$ cat config.mk
export PLATFORM = ihp-sg13g2
export DESIGN_NAME = uart_rx_fifo_flat
export DESIGN_NICKNAME = d
export VERILOG_FILES = /design/src/rtl/uart_pkg.sv /design/src/rtl/uart_rx_fifo_if.sv /design/src/rtl/uart_rx_fifo.sv /design/src/flat_wrapper.sv
export SDC_FILE = /design/constraint.sdc
export NUM_CORES = 1
export LEC_CHECK = 0
export BUFFER_PORTS_ARGS = -buffer_cell sg13g2_buf_2
export CAP_MARGIN = 15
export CORE_ASPECT_RATIO = 2
export CORE_MARGIN = 20
export CORE_UTILIZATION = 50
export DETAILED_ROUTE_END_ITERATION = 8
export GPL_TIMING_DRIVEN = 0
export PLACE_DENSITY = 0.69
export SETUP_SLACK_MARGIN = 0.02
export SLEW_MARGIN = 25
export SYNTH_ARGS = -nofsm -noshare
export SYNTH_HDL_FRONTEND = slang
export SYNTH_SLANG_ARGS = --single-unit
$ cat constraint.sdc
create_clock -name clk -period 1.3 [get_ports clk]
set_input_delay 0.26 -clock clk [delete_from_list [all_inputs] [get_ports clk]]
set_output_delay 0.26 -clock clk [all_outputs]
set_load 0.005 [all_outputs]
$ cat src/rtl/uart_pkg.sv
`default_nettype none
// ============================================================================
//  Module      : uart_pkg
//  Description : Constants and types shared by the UART receiver, the
//                transmitter and the receive FIFO.
//  Revision    : 1.0  initial release
// ============================================================================
package uart_pkg;

    // Default frame format. Every UART block takes its defaults from here so
    // the receiver and the FIFO agree on the frame width.
    localparam int UART_NO_OF_BITS    = 8;
    localparam int UART_PARITY_ENABLE = 1;
    localparam int UART_STOP_BIT      = 1;

    // One data frame at the default width.
    typedef logic [UART_NO_OF_BITS-1:0] uart_data_t;

endpackage : uart_pkg
`default_nettype wire

$ cat src/rtl/uart_rx_fifo_if.sv
`default_nettype none
// ============================================================================
//  Module      : uart_rx_fifo_if
//  Description : Connects the UART receiver and the host to the receive FIFO.
//                The slave modport is the FIFO side. The master modport is the
//                receiver/host side.
//  Signals     : rx_done_in/rx_data_in/rx_error_in  - receiver frame strobe,
//                                                     data, parity error
//                rd_en/rd_data/rd_valid             - host pop handshake
//                empty/full/almost_full/count       - occupancy status
//                overrun/rx_error/clr_flags         - sticky flags and clear
//  Revision    : 1.0  initial release
// ============================================================================
interface uart_rx_fifo_if #(
    parameter int NO_OF_BITS = uart_pkg::UART_NO_OF_BITS,
    parameter int DEPTH      = 16
);
    localparam int CNT_W = $clog2(DEPTH) + 1;

    logic                  rx_done_in;
    logic [NO_OF_BITS-1:0] rx_data_in;
    logic                  rx_error_in;
    logic                  rd_en;
    logic [NO_OF_BITS-1:0] rd_data;
    logic                  rd_valid;
    logic                  empty;
    logic                  full;
    logic                  almost_full;
    logic [CNT_W-1:0]      count;
    logic                  overrun;
    logic                  rx_error;
    logic                  clr_flags;

    modport slave (
        input  rx_done_in, rx_data_in, rx_error_in, rd_en, clr_flags,
        output rd_data, rd_valid, empty, full, almost_full, count,
               overrun, rx_error
    );

    modport master (
        output rx_done_in, rx_data_in, rx_error_in, rd_en, clr_flags,
        input  rd_data, rd_valid, empty, full, almost_full, count,
               overrun, rx_error
    );

endinterface : uart_rx_fifo_if
`default_nettype wire

$ cat src/rtl/uart_rx_fifo.sv
`default_nettype none
// ============================================================================
//  Module      : uart_rx_fifo
//  Description : Receive buffer behind the UART receiver. It captures one
//                frame on each rising edge of rx_done_in and stores it in a
//                synchronous FIFO. The host drains the FIFO with a registered
//                pop (rd_data/rd_valid one cycle after rd_en). The module keeps
//                sticky overrun and parity-error flags and an almost-full level
//                for RTS-style flow control.
//  Ports       : clk    - system clock
//                rst_n  - asynchronous active-low reset
//                bus    - uart_rx_fifo_if.slave (frame input, host read
//                         handshake, status and flags)
//  Revision    : 1.0  initial release
// ============================================================================
module uart_rx_fifo
    import uart_pkg::*;
#(
    parameter int NO_OF_BITS  = UART_NO_OF_BITS,
    parameter int DEPTH       = 16,
    parameter int AFULL_LEVEL = 12
) (
    input  wire logic         clk,
    input  wire logic         rst_n,
    uart_rx_fifo_if.slave     bus
);

    localparam int ADDR_W = $clog2(DEPTH);
    localparam int CNT_W  = ADDR_W + 1;

    logic [NO_OF_BITS-1:0] r_mem [DEPTH];
    logic [ADDR_W-1:0]     r_wr_ptr;
    logic [ADDR_W-1:0]     r_rd_ptr;
    logic [CNT_W-1:0]      r_count;
    logic                  r_done_q;
    logic [NO_OF_BITS-1:0] r_rd_data;
    logic                  r_rd_valid;
    logic                  r_overrun;
    logic                  r_rx_error;

    logic w_empty;
    logic w_full;
    logic w_push;
    logic w_pop;
    logic w_write;
    logic w_drop;

    assign w_empty = (r_count == '0);
    assign w_full  = (r_count == CNT_W'(DEPTH));

    // r_done_q resets high. If rx_done_in is already high when reset is
    // released, it does not look like a new frame.
    assign w_push  = bus.rx_done_in & ~r_done_q;
    assign w_pop   = bus.rd_en & ~w_empty;

    // When the FIFO is full, a simultaneous pop frees the slot that the push
    // takes. When both pointers are equal, the read sees the old word because
    // the memory write is non-blocking.
    assign w_write = w_push & (~w_full | w_pop);
    assign w_drop  = w_push & w_full & ~w_pop;

    // The storage array has no reset. Only the pointers and count define
    // which entries are valid.
    always_ff @(posedge clk) begin
        if (w_write) begin
            r_mem[r_wr_ptr] <= bus.rx_data_in;
        end
    end

    always_ff @(posedge clk or negedge rst_n) begin
        if (!rst_n) begin
            r_done_q   <= 1'b1;
            r_wr_ptr   <= '0;
            r_rd_ptr   <= '0;
            r_count    <= '0;
            r_rd_data  <= '0;
            r_rd_valid <= 1'b0;
        end else begin
            r_done_q   <= bus.rx_done_in;
            r_rd_valid <= w_pop;
            if (w_write) begin
                r_wr_ptr <= r_wr_ptr + ADDR_W'(1);
            end
            if (w_pop) begin
                r_rd_ptr  <= r_rd_ptr + ADDR_W'(1);
                r_rd_data <= r_mem[r_rd_ptr];
            end
            case ({w_write, w_pop})
                2'b10:   r_count <= r_count + CNT_W'(1);
                2'b01:   r_count <= r_count - CNT_W'(1);
                default: r_count <= r_count;
            endcase
        end
    end

    // The flags are sticky. If a set event and clr_flags occur in the same
    // cycle, the set event wins.
    always_ff @(posedge clk or negedge rst_n) begin
        if (!rst_n) begin
            r_overrun  <= 1'b0;
            r_rx_error <= 1'b0;
        end else begin
            r_overrun  <= (r_overrun  & ~bus.clr_flags) | w_drop;
            r_rx_error <= (r_rx_error & ~bus.clr_flags) | bus.rx_error_in;
        end
    end

    assign bus.rd_data     = r_rd_data;
    assign bus.rd_valid    = r_rd_valid;
    assign bus.count       = r_count;
    assign bus.empty       = w_empty;
    assign bus.full        = w_full;
    assign bus.almost_full = (r_count >= CNT_W'(AFULL_LEVEL));
    assign bus.overrun     = r_overrun;
    assign bus.rx_error    = r_rx_error;

endmodule : uart_rx_fifo
`default_nettype wire

$ cat src/flat_wrapper.sv
// flat-port wrapper written by rule: the top's interface ports become plain ports
module uart_rx_fifo_flat import uart_pkg::*;
#(
    parameter int NO_OF_BITS  = UART_NO_OF_BITS,
    parameter int DEPTH       = 16,
    parameter int AFULL_LEVEL = 12
)
  (clk, rst_n, bus_rx_done_in, bus_rx_data_in, bus_rx_error_in, bus_rd_en, bus_clr_flags, bus_rd_data, bus_rd_valid, bus_empty, bus_full, bus_almost_full, bus_count, bus_overrun, bus_rx_error);
  uart_rx_fifo_if #(.NO_OF_BITS(NO_OF_BITS), .DEPTH(DEPTH)) bus_i ();
  input  wire logic clk;
  input  wire logic rst_n;
  input wire logic [$bits(bus_i.rx_done_in)-1:0] bus_rx_done_in;
  input wire logic [$bits(bus_i.rx_data_in)-1:0] bus_rx_data_in;
  input wire logic [$bits(bus_i.rx_error_in)-1:0] bus_rx_error_in;
  input wire logic [$bits(bus_i.rd_en)-1:0] bus_rd_en;
  input wire logic [$bits(bus_i.clr_flags)-1:0] bus_clr_flags;
  output wire logic [$bits(bus_i.rd_data)-1:0] bus_rd_data;
  output wire logic [$bits(bus_i.rd_valid)-1:0] bus_rd_valid;
  output wire logic [$bits(bus_i.empty)-1:0] bus_empty;
  output wire logic [$bits(bus_i.full)-1:0] bus_full;
  output wire logic [$bits(bus_i.almost_full)-1:0] bus_almost_full;
  output wire logic [$bits(bus_i.count)-1:0] bus_count;
  output wire logic [$bits(bus_i.overrun)-1:0] bus_overrun;
  output wire logic [$bits(bus_i.rx_error)-1:0] bus_rx_error;
  assign bus_i.rx_done_in = bus_rx_done_in;
  assign bus_i.rx_data_in = bus_rx_data_in;
  assign bus_i.rx_error_in = bus_rx_error_in;
  assign bus_i.rd_en = bus_rd_en;
  assign bus_i.clr_flags = bus_clr_flags;
  assign bus_rd_data = bus_i.rd_data;
  assign bus_rd_valid = bus_i.rd_valid;
  assign bus_empty = bus_i.empty;
  assign bus_full = bus_i.full;
  assign bus_almost_full = bus_i.almost_full;
  assign bus_count = bus_i.count;
  assign bus_overrun = bus_i.overrun;
  assign bus_rx_error = bus_i.rx_error;
  uart_rx_fifo #(.NO_OF_BITS(NO_OF_BITS), .DEPTH(DEPTH), .AFULL_LEVEL(AFULL_LEVEL)) u_core (.clk(clk), .rst_n(rst_n), .bus(bus_i));
endmodule
$ cat ihp-sg13g2_excerpts/config.mk
# Excerpt of ihp-sg13g2/config.mk
# The design's config.mk overrides what is set with ?=.
export DONT_USE_CELLS += \
sg13g2_lgcp_1 \
sg13g2_sighold \
sg13g2_slgcp_1 \
sg13g2_dfrbp_2
export IO_PLACER_V ?= Metal2
export IO_PLACER_H ?= Metal3
export CORE_MARGIN ?= 17.5
export PLACE_DENSITY ?= 0.65
export MIN_ROUTING_LAYER    ?= Metal2
export MAX_ROUTING_LAYER    ?= Metal5
$ cat ihp-sg13g2_excerpts/tech.lef
# Excerpt of ihp-sg13g2/lef/sg13g2_tech.lef
LAYER Metal2
  TYPE ROUTING ;
  DIRECTION VERTICAL ;
  PITCH 0.48 ;
  WIDTH 0.20 ;
END Metal2
LAYER Metal3
  TYPE ROUTING ;
  DIRECTION HORIZONTAL ;
  PITCH 0.42 ;
  WIDTH 0.20 ;
END Metal3
LAYER Metal4
  TYPE ROUTING ;
  DIRECTION VERTICAL ;
  PITCH 0.48 ;
  WIDTH 0.20 ;
END Metal4
LAYER Metal5
  TYPE ROUTING ;
  DIRECTION HORIZONTAL ;
  PITCH 0.42 ;
  WIDTH 0.20 ;
END Metal5
# Excerpt of ihp-sg13g2/lef/sg13g2_stdcell.lef
SITE CoreSite
  CLASS CORE ;
  SIZE 0.48 BY 3.78 ;
END CoreSite
$ cat ihp-sg13g2_excerpts/setRC.tcl
# Excerpt of ihp-sg13g2/setRC.tcl
# Resistance in kohm and capacitance in pF, per um of wire. Final timing uses extracted values instead.
set_layer_rc -layer Metal2 -resistance 2.53519E-03 -capacitance 1.69121E-04
set_layer_rc -layer Metal3 -resistance 1.54329E-03 -capacitance 1.82832E-04
set_layer_rc -layer Metal4 -resistance 6.31424E-04 -capacitance 1.66454E-04
set_layer_rc -layer Metal5 -resistance 6.84051E-04 -capacitance 8.57431E-05
set_wire_rc -signal -resistance 2.07259E-03 -capacitance 1.73072E-04
set_wire_rc -clock -resistance 2.48603E-03 -capacitance 1.44812E-04
$ cat ihp-sg13g2_excerpts/cells.lib
/* Excerpt of the cell library that the flow read, with its values unchanged. Cells: for some kinds
   of gate, the type with the most total area after synthesis of the first run. Some cells of the
   worst setup path after synthesis of the first run are included. Delay tables are given for some
   arcs of that path, cut to the rows and columns near its slews and loads. Everything else is left
   out. */
/* ihp-sg13g2/lib/sg13g2_stdcell_typ_1p20V_25C.lib */
library (sg13g2_stdcell_typ_1p20V_25C) {
  delay_model : table_lookup;
  capacitive_load_unit (1,pf);
  leakage_power_unit : "1pW";
  time_unit : "1ns";
  voltage_unit : "1V";
  nom_temperature : 25;
  nom_voltage : 1.2;
  operating_conditions (sg13g2_stdcell_typ_1p20V_25C) {
    process : 1;
    temperature : 25;
    voltage : 1.2;
  }
  lu_table_template (TIMING_DELAY_7x7ds1) {
    variable_1 : input_net_transition;
    variable_2 : total_output_net_capacitance;
  }
  cell (sg13g2_buf_2) {
    area : 9.072;
    pin (X) {
      direction : "output";
      function : "A";
      max_capacitance : 0.6;
      timing () {
        related_pin : "A";
        timing_sense : positive_unate;
        timing_type : combinational;
        cell_fall (TIMING_DELAY_7x7ds1) {
          index_1 ("0.0186, 0.0966");
          index_2 ("0.001, 0.0468");
          values ( \
            "0.0610477, 0.122568", \
            "0.0973287, 0.160149" \
          );
        }
      }
    }
    pin (A) {
      direction : "input";
      capacitance : 0.00261926;
    }
  }
  cell (sg13g2_buf_4) {
    area : 14.5152;
    cell_leakage_power : 337.354;
    pin (X) {
      direction : "output";
      function : "A";
      max_capacitance : 1.2;
    }
    pin (A) {
      direction : "input";
      capacitance : 0.00370215;
    }
  }
  cell (sg13g2_dfrbpq_1) {
    area : 48.9888;
    cell_leakage_power : 510.516;
    pin (Q) {
      direction : "output";
      function : "IQ";
      max_capacitance : 0.3;
    }
    pin (CLK) {
      direction : "input";
      capacitance : 0.00276968;
    }
    pin (D) {
      direction : "input";
      capacitance : 0.00141962;
    }
    pin (RESET_B) {
      direction : "input";
      capacitance : 0.00508666;
    }
    ff (IQ,IQN) {
      clear : "RESET_B'";
      clocked_on : "CLK";
      next_state : "D";
    }
  }
  cell (sg13g2_inv_4) {
    area : 10.8864;
    pin (Y) {
      direction : "output";
      function : "!(A)";
      max_capacitance : 1.2;
      timing () {
        related_pin : "A";
        timing_sense : negative_unate;
        timing_type : combinational;
        cell_fall (TIMING_DELAY_7x7ds1) {
          index_1 ("0.0186, 0.0966");
          index_2 ("0.001, 0.0936");
          values ( \
            "0.0162646, 0.0721143", \
            "0.0319803, 0.117677" \
          );
        }
      }
    }
    pin (A) {
      direction : "input";
      capacitance : 0.0112211;
    }
  }
  cell (sg13g2_mux2_1) {
    area : 18.144;
    cell_leakage_power : 246.339;
    pin (X) {
      direction : "output";
      function : "(!S*A0)+(S*A1)";
      max_capacitance : 0.3;
    }
    pin (A0) {
      direction : "input";
      capacitance : 0.00278055;
    }
    pin (A1) {
      direction : "input";
      capacitance : 0.00288461;
    }
    pin (S) {
      direction : "input";
      capacitance : 0.00505031;
    }
  }
  cell (sg13g2_nand2_1) {
    area : 7.2576;
    pin (Y) {
      direction : "output";
      function : "!(A*B)";
      max_capacitance : 0.3;
      timing () {
        related_pin : "B";
        timing_sense : negative_unate;
        timing_type : combinational;
        cell_rise (TIMING_DELAY_7x7ds1) {
          index_1 ("0.0186, 0.0966, 0.174");
          index_2 ("0.001, 0.0234");
          values ( \
            "0.0264791, 0.090237", \
            "0.0522366, 0.133473", \
            "0.0659379, 0.1681" \
          );
        }
      }
    }
    pin (A) {
      direction : "input";
      capacitance : 0.00288593;
    }
    pin (B) {
      direction : "input";
      capacitance : 0.00297812;
    }
  }
  cell (sg13g2_nand3_1) {
    area : 9.072;
    cell_leakage_power : 87.1848;
    pin (Y) {
      direction : "output";
      function : "!(A*B*C)";
      max_capacitance : 0.3;
    }
    pin (A) {
      direction : "input";
      capacitance : 0.00287977;
    }
    pin (B) {
      direction : "input";
      capacitance : 0.00300949;
    }
    pin (C) {
      direction : "input";
      capacitance : 0.00297917;
    }
  }
  cell (sg13g2_or4_2) {
    area : 16.3296;
    pin (X) {
      direction : "output";
      function : "(A+B+C+D)";
      max_capacitance : 0.6;
      timing () {
        related_pin : "A";
        timing_sense : positive_unate;
        timing_type : combinational;
        cell_fall (TIMING_DELAY_7x7ds1) {
          index_1 ("0.0186, 0.0966, 0.174");
          index_2 ("0.001, 0.0468, 0.078");
          values ( \
            "0.231704, 0.337034, 0.381946", \
            "0.257882, 0.363022, 0.408834", \
            "0.277402, 0.382876, 0.428377" \
          );
        }
      }
    }
    pin (A) {
      direction : "input";
      capacitance : 0.00256792;
    }
    pin (B) {
      direction : "input";
      capacitance : 0.00249513;
    }
    pin (C) {
      direction : "input";
      capacitance : 0.0024635;
    }
    pin (D) {
      direction : "input";
      capacitance : 0.00237806;
    }
  }
  cell (sg13g2_xnor2_1) {
    area : 14.5152;
    cell_leakage_power : 194.767;
    pin (Y) {
      direction : "output";
      function : "!(A^B)";
      max_capacitance : 0.3;
    }
    pin (A) {
      direction : "input";
      capacitance : 0.00562179;
    }
    pin (B) {
      direction : "input";
      capacitance : 0.00508831;
    }
  }
}
# --- Word-level counts from Yosys, hierarchy flattened ---
# Memories as Yosys holds them, arrays and structs flattened. A register that Yosys moved wholly into a read port is not among the register bits.
# Index checks and enable logic that the tools add are counted.
totals:
  ff_bits: 17
  ram_bits: 128
  inputBits: 14
  memories: 1
memory_table:
  columns: ["memory", "words", "word_bits", "read_ports", "rd_ports_with_merged_regs", "write_ports", "line_no", "rtl"]
  rows:
  - ["u_core.r_mem", 16, 8, 1, 1, 1, "uart_rx_fifo.sv:31", "logic [NO_OF_BITS-1:0] r_mem [DEPTH];"]
op_classes:
  addsub: 4
  magnitude_cmp: 1
  eq_ne: 3
  n_mux: 3
  n_bitwise: 15
  reduce_logical: 3
op_table:
  columns: ["op", "count"]
  rows:
  - ["$pmux 5 s2", 1]
  - ["$add 4x1->4 const B", 2]
  - ["$and 1x1->1", 7]
  - ["$add 5x1->5 const B", 1]
  - ["$eq 5x5->1 const B", 1]
  - ["$ge 5x4->1 const B", 1]
  - ["$logic_not 5->1", 1]
  - ["$not 1->1", 5]
  - ["$sub 5x1->5 const B", 1]
  - ["$or 1x1->1", 3]
  - ["$eq 2x1->1 const B", 1]
  - ["$eq 2x2->1 const B", 1]
  - ["$mux 1", 2]
  - ["$reduce_bool 2->1", 1]
  - ["$logic_not 1->1", 1]

# --- Longest topological paths before layout ---
# Gate-level depths: netlist of the first run.
depth:
  ltp_word: 7
  ltp_mapped: 9
  mapped_depth_nobuf: 5

# --- Worst setup path before layout of the first run ---
# OpenSTA, ideal clock, no wires.
synth_timing:
  path_kind: "register to register"
  start: "register u_core.r_count[1], in the netlist u_core.bus.count[1]"
  end: "register u_core.r_rd_ptr[1]"
  arrival_ns: 1.064
  path_slack_ns: 0.110
  path_stages_with_launch: 10
  path_cell_list: "dfrbpq_1 buf_16 or4_2 buf_2 o21ai_1 buf_2 inv_4 buf_8 nand2_1 xnor2_1"
synth_between:
  elab_chain_len: 3
synth_lines:
  columns: ["item", "line_no", "rtl"]
  rows:
  - ["start, declared", "uart_rx_fifo.sv:34", "logic [CNT_W-1:0] r_count;"]
  - ["start signal, assigned", "uart_rx_fifo.sv:89", "2'b10: r_count <= r_count + CNT_W'(1);"]
  - ["start signal, assigned", "uart_rx_fifo.sv:90", "2'b01: r_count <= r_count - CNT_W'(1);"]
  - ["start signal, assigned", "uart_rx_fifo.sv:91", "default: r_count <= r_count;"]
  - ["$logic_not 5->1", "uart_rx_fifo.sv:48", "assign w_empty = (r_count == '0);"]
  - ["$not 1->1", "uart_rx_fifo.sv:54", "assign w_pop = bus.rd_en & ~w_empty;"]
  - ["$and 1x1->1", "uart_rx_fifo.sv:54", null]
  - ["net u_core.w_pop", "uart_rx_fifo.sv:44", "logic w_pop;"]
  - ["end signal, assigned", "uart_rx_fifo.sv:85", "r_rd_ptr <= r_rd_ptr + ADDR_W'(1);"]
  - ["end, declared", "uart_rx_fifo.sv:33", "logic [ADDR_W-1:0] r_rd_ptr;"]
# The timed path passes the listed nets, and every way through them passes these cells.
# A chain may end at the register's enable or synchronous reset.

# --- Worst setup path in the final report of the first run ---
layout_timing:
  start: "register u_core.r_count[2], in the netlist u_core.bus.count[2]"
  end: "register u_core.r_count[1], in the netlist u_core.bus.count[1]"
layout_between:
  elab_chain_len: 7
  word_cells_on_any_way: 11
layout_lines:
  columns: ["item", "line_no", "rtl"]
  rows:
  - ["$logic_not 5->1", "uart_rx_fifo.sv:48", null]
  - ["$not 1->1", "uart_rx_fifo.sv:54", null]
  - ["$and 1x1->1", "uart_rx_fifo.sv:54", null]
  - ["$or 1x1->1", "uart_rx_fifo.sv:59", "assign w_write = w_push & (~w_full | w_pop);"]
  - ["$and 1x1->1", "uart_rx_fifo.sv:59", null]
  - ["$eq 2x1->1 / $eq 2x2->1 (equally long branches)", "uart_rx_fifo.sv:88", "case ({w_write, w_pop})"]
  - ["$pmux 5 s2 / $reduce_bool 2->1 (equally long branches)", null, null]
# Parallel ways exist; a longest one is shown, timed or not.

# --- The excerpt's cells in the synthesized netlist of the first run ---
synth_cell_usage:
  columns: ["cell_type", "count", "area_um2"]
  rows:
  - ["dfrbpq_1", 153, 7495.3]
  - ["mux2_1", 162, 2939.3]
  - ["buf_4", 15, 217.7]
  - ["buf_2", 15, 136.1]
  - ["xnor2_1", 8, 116.1]
  - ["nand3_1", 10, 90.7]
  - ["nand2_1", 7, 50.8]
  - ["or4_2", 2, 32.7]
  - ["inv_4", 1, 10.9]
  - ["types not in the excerpt (21)", 114, 2092.0]
  - ["total", 487, 13181.6]

# --- Slew, load and delay along the worst setup path after synthesis of the first run ---
# OpenSTA, ideal clock, no wires.
synth_path_start:
  path_kind: "register to register"
  launch_clock_arrival_ns: 0.0000
synth_arcs:
  columns: ["cell_type", "pins", "edge_in_out", "input_slew_ns", "output_load_pF", "arc_delay_ns", "out_arrival_ns"]
  rows:
  - ["dfrbpq_1", "CLK->Q", "rise->fall", 0.0000, 0.0218, 0.1961, 0.1961]
  - ["buf_16", "A->X", "fall->fall", 0.0740, 0.0253, 0.0938, 0.2899]
  - ["or4_2", "A->X", "fall->fall", 0.0226, 0.0026, 0.2367, 0.5266]
  - ["buf_2", "A->X", "fall->fall", 0.0512, 0.0169, 0.0978, 0.6244]
  - ["o21ai_1", "A2->Y", "fall->rise", 0.0396, 0.0027, 0.0782, 0.7026]
  - ["buf_2", "A->X", "rise->rise", 0.0663, 0.0249, 0.1158, 0.8184]
  - ["inv_4", "A->Y", "rise->fall", 0.0626, 0.0199, 0.0400, 0.8584]
  - ["buf_8", "A->X", "fall->fall", 0.0286, 0.0443, 0.0831, 0.9415]
  - ["nand2_1", "B->Y", "fall->rise", 0.0323, 0.0051, 0.0433, 0.9847]
  - ["xnor2_1", "B->Y", "rise->rise", 0.0428, 0.0014, 0.0793, 1.0640]
synth_capture:
  arrival_ns: 1.0640
  t_required_ns: 1.1744
  path_slack_ns: 0.1104

==> results of run 1 <==
[through the flow]
step	instances	worst slack, ns	power [W]
6_report	732	-0.0167	0.0208
5_1_grt	732	-0.0574	0.0215
4_1_cts	726	-0.0462	0.0208
3_5_place_dp	664	-1.10	0.0150
3_3_place_gp	637	-0.170	0.0146
2_1_floorplan	614	0.110	0.0136
[area by class of cell]
class	count	area share, %
clock buffer	49	9.04
tie	128	5.58
inverter	9	0.338
timing repair buffer	67	5.23
clock inverter	7	0.229
multi-input combinational	268	30.1
sequential	153	45.1
buffer	51	4.36
[kinds of logic after synthesis]
group / count (synthesis)
flops: 153
compound gates: 12
simple gates: 53
other cells: 1
mux: 194
buf+inv: 65
xor+xnor: 9
[critical path: cells and delay by family, from the launching register on]
kind / cells / cell delay, ns
simple gates: 2 / 0.37
flops: 1 / 0.21
compound gates: 2 / 0.25
buf+inv: 3 / 0.34
[registers in the layout, summed over array words and instances (netlist names)]
register,cells
u_core.bus.count,5
u_core.bus.overrun,1
u_core.bus.rd_data,8
u_core.bus.rd_valid,1
u_core.bus.rx_error,1
u_core.r_done_q,1
u_core.r_mem,128
u_core.r_rd_ptr,4
u_core.r_wr_ptr,4
[report_power, final]
| group | internal [W] | switching, W |
|---|---|---|
| combinational | 0.00358 | 0.00199 |
| sequential | 0.00919 | 0.000755 |
| clock | 0.00366 | 0.00161 |
| total | 0.0164 | 0.00435 |
[cells in the mapped netlist (all sizes together) (2+ instances only)]
cell	n	area share [%]
nor4	5	0.50
buf	56	5.2
or4	2	0.25
nand2	7	0.39
nand3	10	0.69
nor2b	3	0.21
a21oi	4	0.36
mux4	32	9.2
nand4	3	0.25
nand3b	3	0.29
nor3	5	0.34
inv	9	0.41
mux2	162	22
a21o	3	0.29
nor2	11	0.61
xnor2	8	0.88
a221oi	3	0.33
o21ai	2	0.14
and2	3	0.21
dfrbpq	153	57
[layer usage]
layer | vias up | routed length, um | global-route usage (%)
Metal1 | 2287 | - | -
Metal2 | 2190 | 15300 | 24.2
Metal3 | 106 | 9490 | 10.9
Metal4 | 0 | 721 | 0.0980
Metal5 | - | 0 | 0
[path summary, 6_finish.rpt]
check / start / endpoint / slack (ns) / depth (start not counted)
min reg2reg: u_core.bus.overrun / u_core.bus.overrun / 0.29 / 2
max: u_core.bus.count[2] / u_core.bus.count[1] / -0.02 / 7
min in group asynchronous: rst_n / u_core.bus.rd_data[4] / 0.40 / 3
min: bus_rx_done_in / u_core.r_done_q / 0.04 / 2
max in group asynchronous: rst_n / u_core.r_rd_ptr[1] / 0.77 / 3
max reg2reg: u_core.bus.count[2] / u_core.bus.count[1] / -0.02 / 7
[what timing repair did]
action	4_1_cts	5_1_grt
pin swaps	5	5
resized for setup	58	25
setup buffers	9	9
endpoints found under the setup margin	146	143
==> out/results.tsv, run 1 <==
metric	value	unit
max-fanout violation count	1	
status	finished with violations	
Max Cap Violations	0	
global-route wire length before repair	37.6	mm
Final min period	1.32	ns
post-synthesis compound-gate area fraction	1.11	%
mapped cell area	13200	sq um
Worst EP arrival	1.53	ns
final hold slack	0.0443	ns
Starting DRT DRC Count	285	
RSZ-0062 raised after global routing	true	
Core Rows	60	
clock tree buffer depth	3	
CTS tree	done	
commonest non-fill, non-tap cell in the layout	mux2_1	
Max VDD drop	13800	uV
Routed Antenna Nets	0	
Buffers on Ports	23	
placed cell area	14500	sq um
PD cells	1250	nW/um^2
hold-fix buffers at CTS	0	
WL final	25.5	mm
largest family of logic cells by synthesized area	multiplexers	
worst setup margin	-0.0167	ns
number of H-tree levels	5	
diodes inserted	0	
Leak	720	nW
setup TNS	-0.0238	ns
predominant post-synthesis flop cell	dfrbpq_1	
fmax	759	MHz
Simple-Gate Fraction of Synth Area	3.83	%
required time worst endpoint	1.51	ns
grt ovf	0	
final period utilization	101	%
Max stage delay cell, worst path	or4_2	
Slew Viols, Final	0	
GRT Total Usage	8.42	%
Core Util, Final	64.2	%
CTS buffer count	49	
Root Buffer Master	buf_8	
share of cells above drive strength 1	19.7	%
Core Area	25900	sq um
critical path endpoint category	flip-flop	
Seq cells post-synth	153	
Setup Skew	0.00640	ns
DRC	0	
Worst-Skew Late Latency	0.37	ns
actual transition at the worst max-transition pin	0.249	ns
DIE AREA	41700	sq um
failing checks	fanout limit, setup timing	
Reg clk slew, reported paths	0.02	ns
Reg area	7500	sq um
# nets final	741	
post-route cell area	16600	sq um
Fillers	1175	
vias in the first global route	4797	
yosys warns	1	
Max-slew headroom	90.1	%
Setup-failing EPs final	2	
most frequent cells in the layout	162 x mux2_1, 148 x dfrbpq_1, 128 x tiehi, 52 x buf_8, 46 x buf_1	
initial antenna violation count	0	
Vias	4583	
Max stage delay on crit path	0.30	ns
worst-path fanout max	7	
# IOs	33	
cell count after synthesis	487	
TritonCTS Sinks	153	
DP HPWL	18.0	mm
die width	155	um
# Taps	0	
DR vias/cell	6.26	
synth unique cells	30	
Hold WC Path Type	in2reg	
Avg Inst Size Synth	27.1	sq um
Hold Fails Final Rpt	0	
mux cell area share after synthesis	31.5	%
routability cong.	0.477	
Initial Utilization	50.9	%
Die Span Y	270	um
Startpoint Class	flip-flop	
pin count of the biggest net entering global routing	17	
DR WL/cell	34.8	um
footprint of the multi-input gates	5010	sq um
synth-to-layout area growth	26.2	%
xor/xnor cell area share of the yosys netlist	0.991	%
Seq/Total Area, Yosys	56.9	%
worst-path cell chain	or4_2 > buf_1 > o21ai_1 > buf_2 > buf_4 > nor2_1 > a221oi_1	
1st-pass router iterations	4	
critical path class	reg2reg	
Power figures use the tool's default switching activity.
==> run 2: changes to the inputs <==
TNS_END_PERCENT = 30   (was default)
==> out/results.tsv, run 2 (synthesis results as in run 1) <==
metric	value	unit	change
1st-pass router iterations	4		unchanged
routability cong.	0.477		unchanged
Metal4 wire len	729	um	+1.1%
Core Util, Final	64.1	%	-0.14 points
DR WL/cell	34.7	um	-0.47%
commonest non-fill, non-tap cell in the layout	mux2_1		
Routed Antenna Nets	0		unchanged
worst-path fanout max	7		unchanged
failing checks	fanout limit, setup timing		
status	finished with violations		
final hold slack	0.0411	ns	-0.00325 ns
fmax	761	MHz	+0.17%
worst setup margin	-0.0145	ns	+0.00227 ns
Final min period	1.31	ns	-0.00227 ns
number of H-tree levels	5		unchanged
share of cells above drive strength 1	19.6	%	-0.11 points
CTS tree	done		
# Taps	0		unchanged
# IOs	33		unchanged
Biggest register	u_core.r_mem		
CTS buffer count	49		unchanged
Fillers	1184		+0.77%
final period utilization	101	%	-0.17 points
setup TNS	-0.0145	ns	+0.00936 ns
PD cells	1250	nW/um^2	about the same
DP HPWL	18.0	mm	unchanged
RSZ-0062 raised after global routing	true		
Vias	4544		-0.85%
clock tree buffer depth	3		unchanged
DRC	0		unchanged
Reg clk slew, reported paths	0.02	ns	about the same
Initial Utilization	50.9	%	unchanged
Setup-failing EPs final	1		-1
Startpoint Class	flip-flop		
DR vias/cell	6.22		-0.72%
TritonCTS Sinks	153		unchanged
DIE AREA	41700	sq um	unchanged
Die Span Y	270	um	unchanged
Max Cap Violations	0		unchanged
global-route wire length before repair	37.6	mm	about the same
vias in the first global route	4800		+0.063%
# nets final	740		-0.13%
Max VDD drop	11200	uV	-19%
grt ovf	0		unchanged
Setup Skew	0.0103	ns	+0.00395 ns
max-fanout violation count	1		unchanged
critical path endpoint category	flip-flop		
pin count of the biggest net entering global routing	17		unchanged
required time worst endpoint	1.52	ns	about the same
WL final	25.3	mm	-0.61%
Root Buffer Master	buf_8		
Worst-Skew Late Latency	0.37	ns	about the same
Core Rows	60		unchanged
most frequent cells in the layout	162 x mux2_1, 149 x dfrbpq_1, 128 x tiehi, 53 x buf_8, 45 x buf_1		
Max-slew headroom	89.8	%	-0.27 points
diodes inserted	0		unchanged
DRT Metal2 WL	15.2	mm	-0.52%
Hold Fails Final Rpt	0		unchanged
Starting DRT DRC Count	305		+7.0%
synth-to-layout area growth	25.9	%	
Buffers on Ports	23		unchanged
Core Area	25900	sq um	unchanged
critical path class	reg2reg		
Hold WC Path Type	in2reg		
Worst EP arrival	1.53	ns	about the same
actual transition at the worst max-transition pin	0.256	ns	+0.00665 ns
die width	155	um	unchanged
Leak	721	nW	about the same
initial antenna violation count	0		unchanged
Slew Viols, Final	0		unchanged
GRT Total Usage	8.42	%	unchanged
max FFs per register	128		unchanged
WL Metal3	9.41	mm	-0.86%
==> run 2: changes by cell type in the layout (fill, tap and decap cells not counted), sizes merged <==
cell | previous run | this run
buf | 167 | 166
==> run 2: worst max-delay path, stage by stage (launching register included) <==
cell and delay, ns:
dfrbpq_2 0.21, or4_2 0.30, buf_1 0.09, o21ai_1 0.10, buf_2 0.13, buf_4 0.12, nor2_1 0.07, a221oi_1 0.15
==> run 2: worst paths after layout <==
check / slack, ns / start / endpoint / cells past startpoint
min: 0.04 / bus_clr_flags / u_core.bus.overrun / 2
max in group asynchronous: 0.76 / rst_n / u_core.r_rd_ptr[1] / 3
min in group asynchronous: 0.39 / rst_n / u_core.bus.rd_data[4] / 3
max: -0.01 / u_core.bus.count[2] / u_core.bus.count[1] / 7
min reg2reg: 0.29 / u_core.bus.overrun / u_core.bus.overrun / 2
max reg2reg: -0.01 / u_core.bus.count[2] / u_core.bus.count[1] / 7
==> run 2: per-layer routing <==
metal	part of all wire [%]	global-route usage (%)	vias to the layer above
Metal5	0	0	-
Metal4	2.9	0.0980	0
Metal3	37	10.9	91
Metal2	60	24.2	2170
Metal1	-	-	2283
==> run 2: timing repair <==
action | in CTS | in global routing
setup buffers | 9 | 8
hold buffers | 0 | 0
endpoints found under the setup margin | 146 | 143
gates resized for setup | 57 | 23
pin swaps | 5 | 5
==> run 2: layout make-up <==
| class | instances | area, sq um | area share, % |
|---|---|---|---|
| Sequential cell | 153 | 7500 | 45.2 |
| Multi-Input combinational cell | 268 | 5010 | 30.2 |
| Clock buffer | 49 | 1500 | 9.06 |
| Tie cell | 128 | 929 | 5.60 |
| Timing Repair Buffer | 66 | 842 | 5.07 |
| Buffer | 51 | 720 | 4.34 |
| Inverter | 9 | 56.2 | 0.339 |
| Clock inverter | 7 | 38.1 | 0.230 |
==> run 2: report_power, final <==
| group | internal (W) | switching, W |
|---|---|---|
| Sequential | 0.00919 | 0.000749 |
| Combinational | 0.00357 | 0.00198 |
| Clock | 0.00366 | 0.00161 |
==> run 2: through the flow <==
step                area, sq um  cells  total power [W]  worst slack [ns]
global placement          14300    637           0.0146            -0.170
CTS                       16500    726           0.0208           -0.0462
global route              16600    731           0.0215           -0.0545
finish                    16600    731           0.0208           -0.0145
detailed placement        14500    664           0.0150             -1.10
floorplan                 14100    614           0.0136             0.110
==> run 3: changes to the inputs <==
PLACE_DENSITY = 0.71   (was 0.69)
clock period = 1.1 ns   (was 1.3 ns; I/O delays follow)
==> out/results.tsv, run 3 (synthesis results as in run 1) <==
metric	value	unit	change
fmax	800	MHz	+5.1%
worst reg2reg setup slack	-0.15	ns	-0.14 ns
hold_sp	bus_rx_error_in		
DIE AREA	41700	sq um	unchanged
Startpoint Class	flip-flop		
most frequent cells in the layout	162 x mux2_1, 146 x dfrbpq_1, 128 x tiehi, 67 x buf_8, 51 x buf_1		
worst setup margin	-0.150	ns	-0.136 ns
Worst EP arrival	1.50	ns	-0.03 ns
routability cong.	0.485		+1.5%
Hold Fails Final Rpt	0		unchanged
Core Area	25900	sq um	unchanged
share of cells above drive strength 1	21.2	%	+1.6 points
number of H-tree levels	5		unchanged
TritonCTS Sinks	153		unchanged
# nets final	755		+2.0%
Core Rows	60		unchanged
Worst Setup EP	u_core.bus.rd_data[6]		
Max stage delay on crit path	0.29	ns	about the same
PD cells	1470	nW/um^2	+18%
Routed Antenna Nets	0		unchanged
clock tree buffer depth	3		unchanged
Setup-failing EPs final	147		+146
diodes inserted	0		unchanged
Leak	708	nW	-1.7%
1st-pass router iterations	4		unchanged
Buf/Inv on CP	5		+2
synth-to-layout area growth	28.9	%	
reg2reg end	u_core.bus.rd_data[6]		
required time worst endpoint	1.35	ns	-0.17 ns
Setup Skew	0.00970	ns	-0.000645 ns
CTS tree	done		
Buffers on Ports	23		unchanged
RSZ-0062 raised after global routing	true		
Slew Viols, Final	0		unchanged
Max-slew headroom	89.9	%	+0.13 points
Setup WS pre-CTS	-1.25	ns	-0.151 ns
worst-path fanout max	8		+1
Metal4 wire len	1.90	mm	+160%
Root Buffer Master	buf_8		
placed cell count	663		-0.15%
max FFs per register	128		unchanged
Hold WC Path Type	in2reg		
Die Span Y	270	um	unchanged
Vias	4640		+2.1%
Biggest register	u_core.r_mem		
final period utilization	114	%	+13 points
crit path from	u_core.bus.count[1]		
actual transition at the worst max-transition pin	0.253	ns	-0.00332 ns
Reg area	7510	sq um	about the same
Finished Layout Cells	746		+2.1%
DRC	0		unchanged
Final min period	1.25	ns	-0.0641 ns
initial antenna violation count	0		unchanged
footprint of the multi-input gates	5020	sq um	+0.29%
critical path endpoint category	flip-flop		
Starting DRT DRC Count	258		-15%
Max VDD drop	13300	uV	+19%
commonest non-fill, non-tap cell in the layout	mux2_1		
DR vias/cell	6.22		about the same
CP Depth	8		+1
# IOs	33		unchanged
status	finished with violations		
failing checks	fanout limit, setup timing		
critical path class	reg2reg		
Fillers	1146		-3.2%
DR WL/cell	35.6	um	+2.7%
GRT Total Usage	8.86	%	+0.45 points
WL final	26.6	mm	+4.8%
WL Metal3	9.65	mm	+2.5%
Max Cap Violations	0		unchanged
grt ovf	0		unchanged
Initial Utilization	50.9	%	unchanged
FF-to-FF Start	u_core.bus.count[1]		
Worst R2R Path Depth	8		+1
die width	155	um	unchanged
CTS buffer count	49		unchanged
final hold slack	0.0268	ns	-0.0143 ns
vias in the first global route	4913		+2.4%
pin count of the biggest net entering global routing	17		unchanged
DP HPWL	18.7	mm	+4.0%
Worst-Skew Late Latency	0.37	ns	about the same
max-fanout violation count	1		unchanged
worst-path cell chain	or4_2 > buf_1 > o21ai_1 > buf_2 > inv_4 > buf_8 > buf_16 > mux2_1		
CP top delay family	buffers and inverters		
Max stage delay cell, worst path	or4_2		
DRT Metal2 WL	15.0	mm	-1.2%
# Taps	0		unchanged
Reg clk slew, reported paths	0.02	ns	about the same
global-route wire length before repair	39.2	mm	+4.2%
[run 3: cell types whose count changed in the layout (fill, tap and decap cells not counted), moves of 3 or more]
cell / delta
buf_1: +6
buf_2: -5
buf_4: -3
buf_8: +14
dfrbpq_1: -3
dfrbpq_2: +3
[run 3: final cells by class]
type	instances	share of cell area, %
Tie cell	128	5.47
Clock inverter	7	0.224
Sequential cell	153	44.2
Inverter	9	0.352
Clock buffer	49	8.85
Multi-Input combinational cell	268	29.6
Timing Repair Buffer	81	6.34
Buffer	51	4.99
[run 3: worst min-delay path by stage]
stage               slack (ns)  cells past startpoint             endpoint
finish                    0.03                      2  u_core.bus.rx_error
global placement          0.28                      2   u_core.bus.overrun
detailed placement        0.29                      2   u_core.bus.overrun
CTS                     0.0007                      2   u_core.bus.overrun
floorplan                 0.27                      1      u_core.r_done_q
global route             0.007                      2  u_core.bus.rx_error
[run 3: stage by stage]
step	util [%]	TNS (ns)	total power (W)	area, sq um
floorplan	-	-1.97	0.0162	14100
global placement	55.4	-28.18	0.0174	14300
detailed placement	56.1	-62.50	0.0178	14500
CTS	65.3	-15.42	0.0250	16900
global route	65.6	-23.19	0.0258	17000
finish	65.6	-13.66	0.0250	17000
[run 3: layer usage]
metal / vias to the layer above / track usage, % / share of wire, %
Metal2: 2180 / 25.0 / 57
Metal4: 0 / 0.893 / 7.1
Metal5: - / 0 / 0
Metal1: 2315 / - / -
Metal3: 145 / 11.3 / 36
[run 3: timing repair]
item | CTS | global route
setup endpoints to repair | 153 | 151
resized for setup | 97 | 13
pin swaps | 10 | 11
hold buffers | 1 | 1
setup buffers | 22 | 12
endpoints found under the hold margin | 1 | 1
[run 3: power by group]
group          internal (W)  total, W  switching [W]
clock network       0.00433   0.00626        0.00193
registers            0.0109    0.0118       0.000903
logic               0.00452   0.00694        0.00243
total                0.0197    0.0250        0.00526
[run 3: worst reg2reg max path, stage by stage (launching register included)]
cell and delay, ns:
dfrbpq_2 0.20, or4_2 0.29, buf_1 0.09, o21ai_1 0.10, buf_2 0.12, inv_4 0.04, buf_8 0.08, buf_16 0.08
mux2_1 0.13
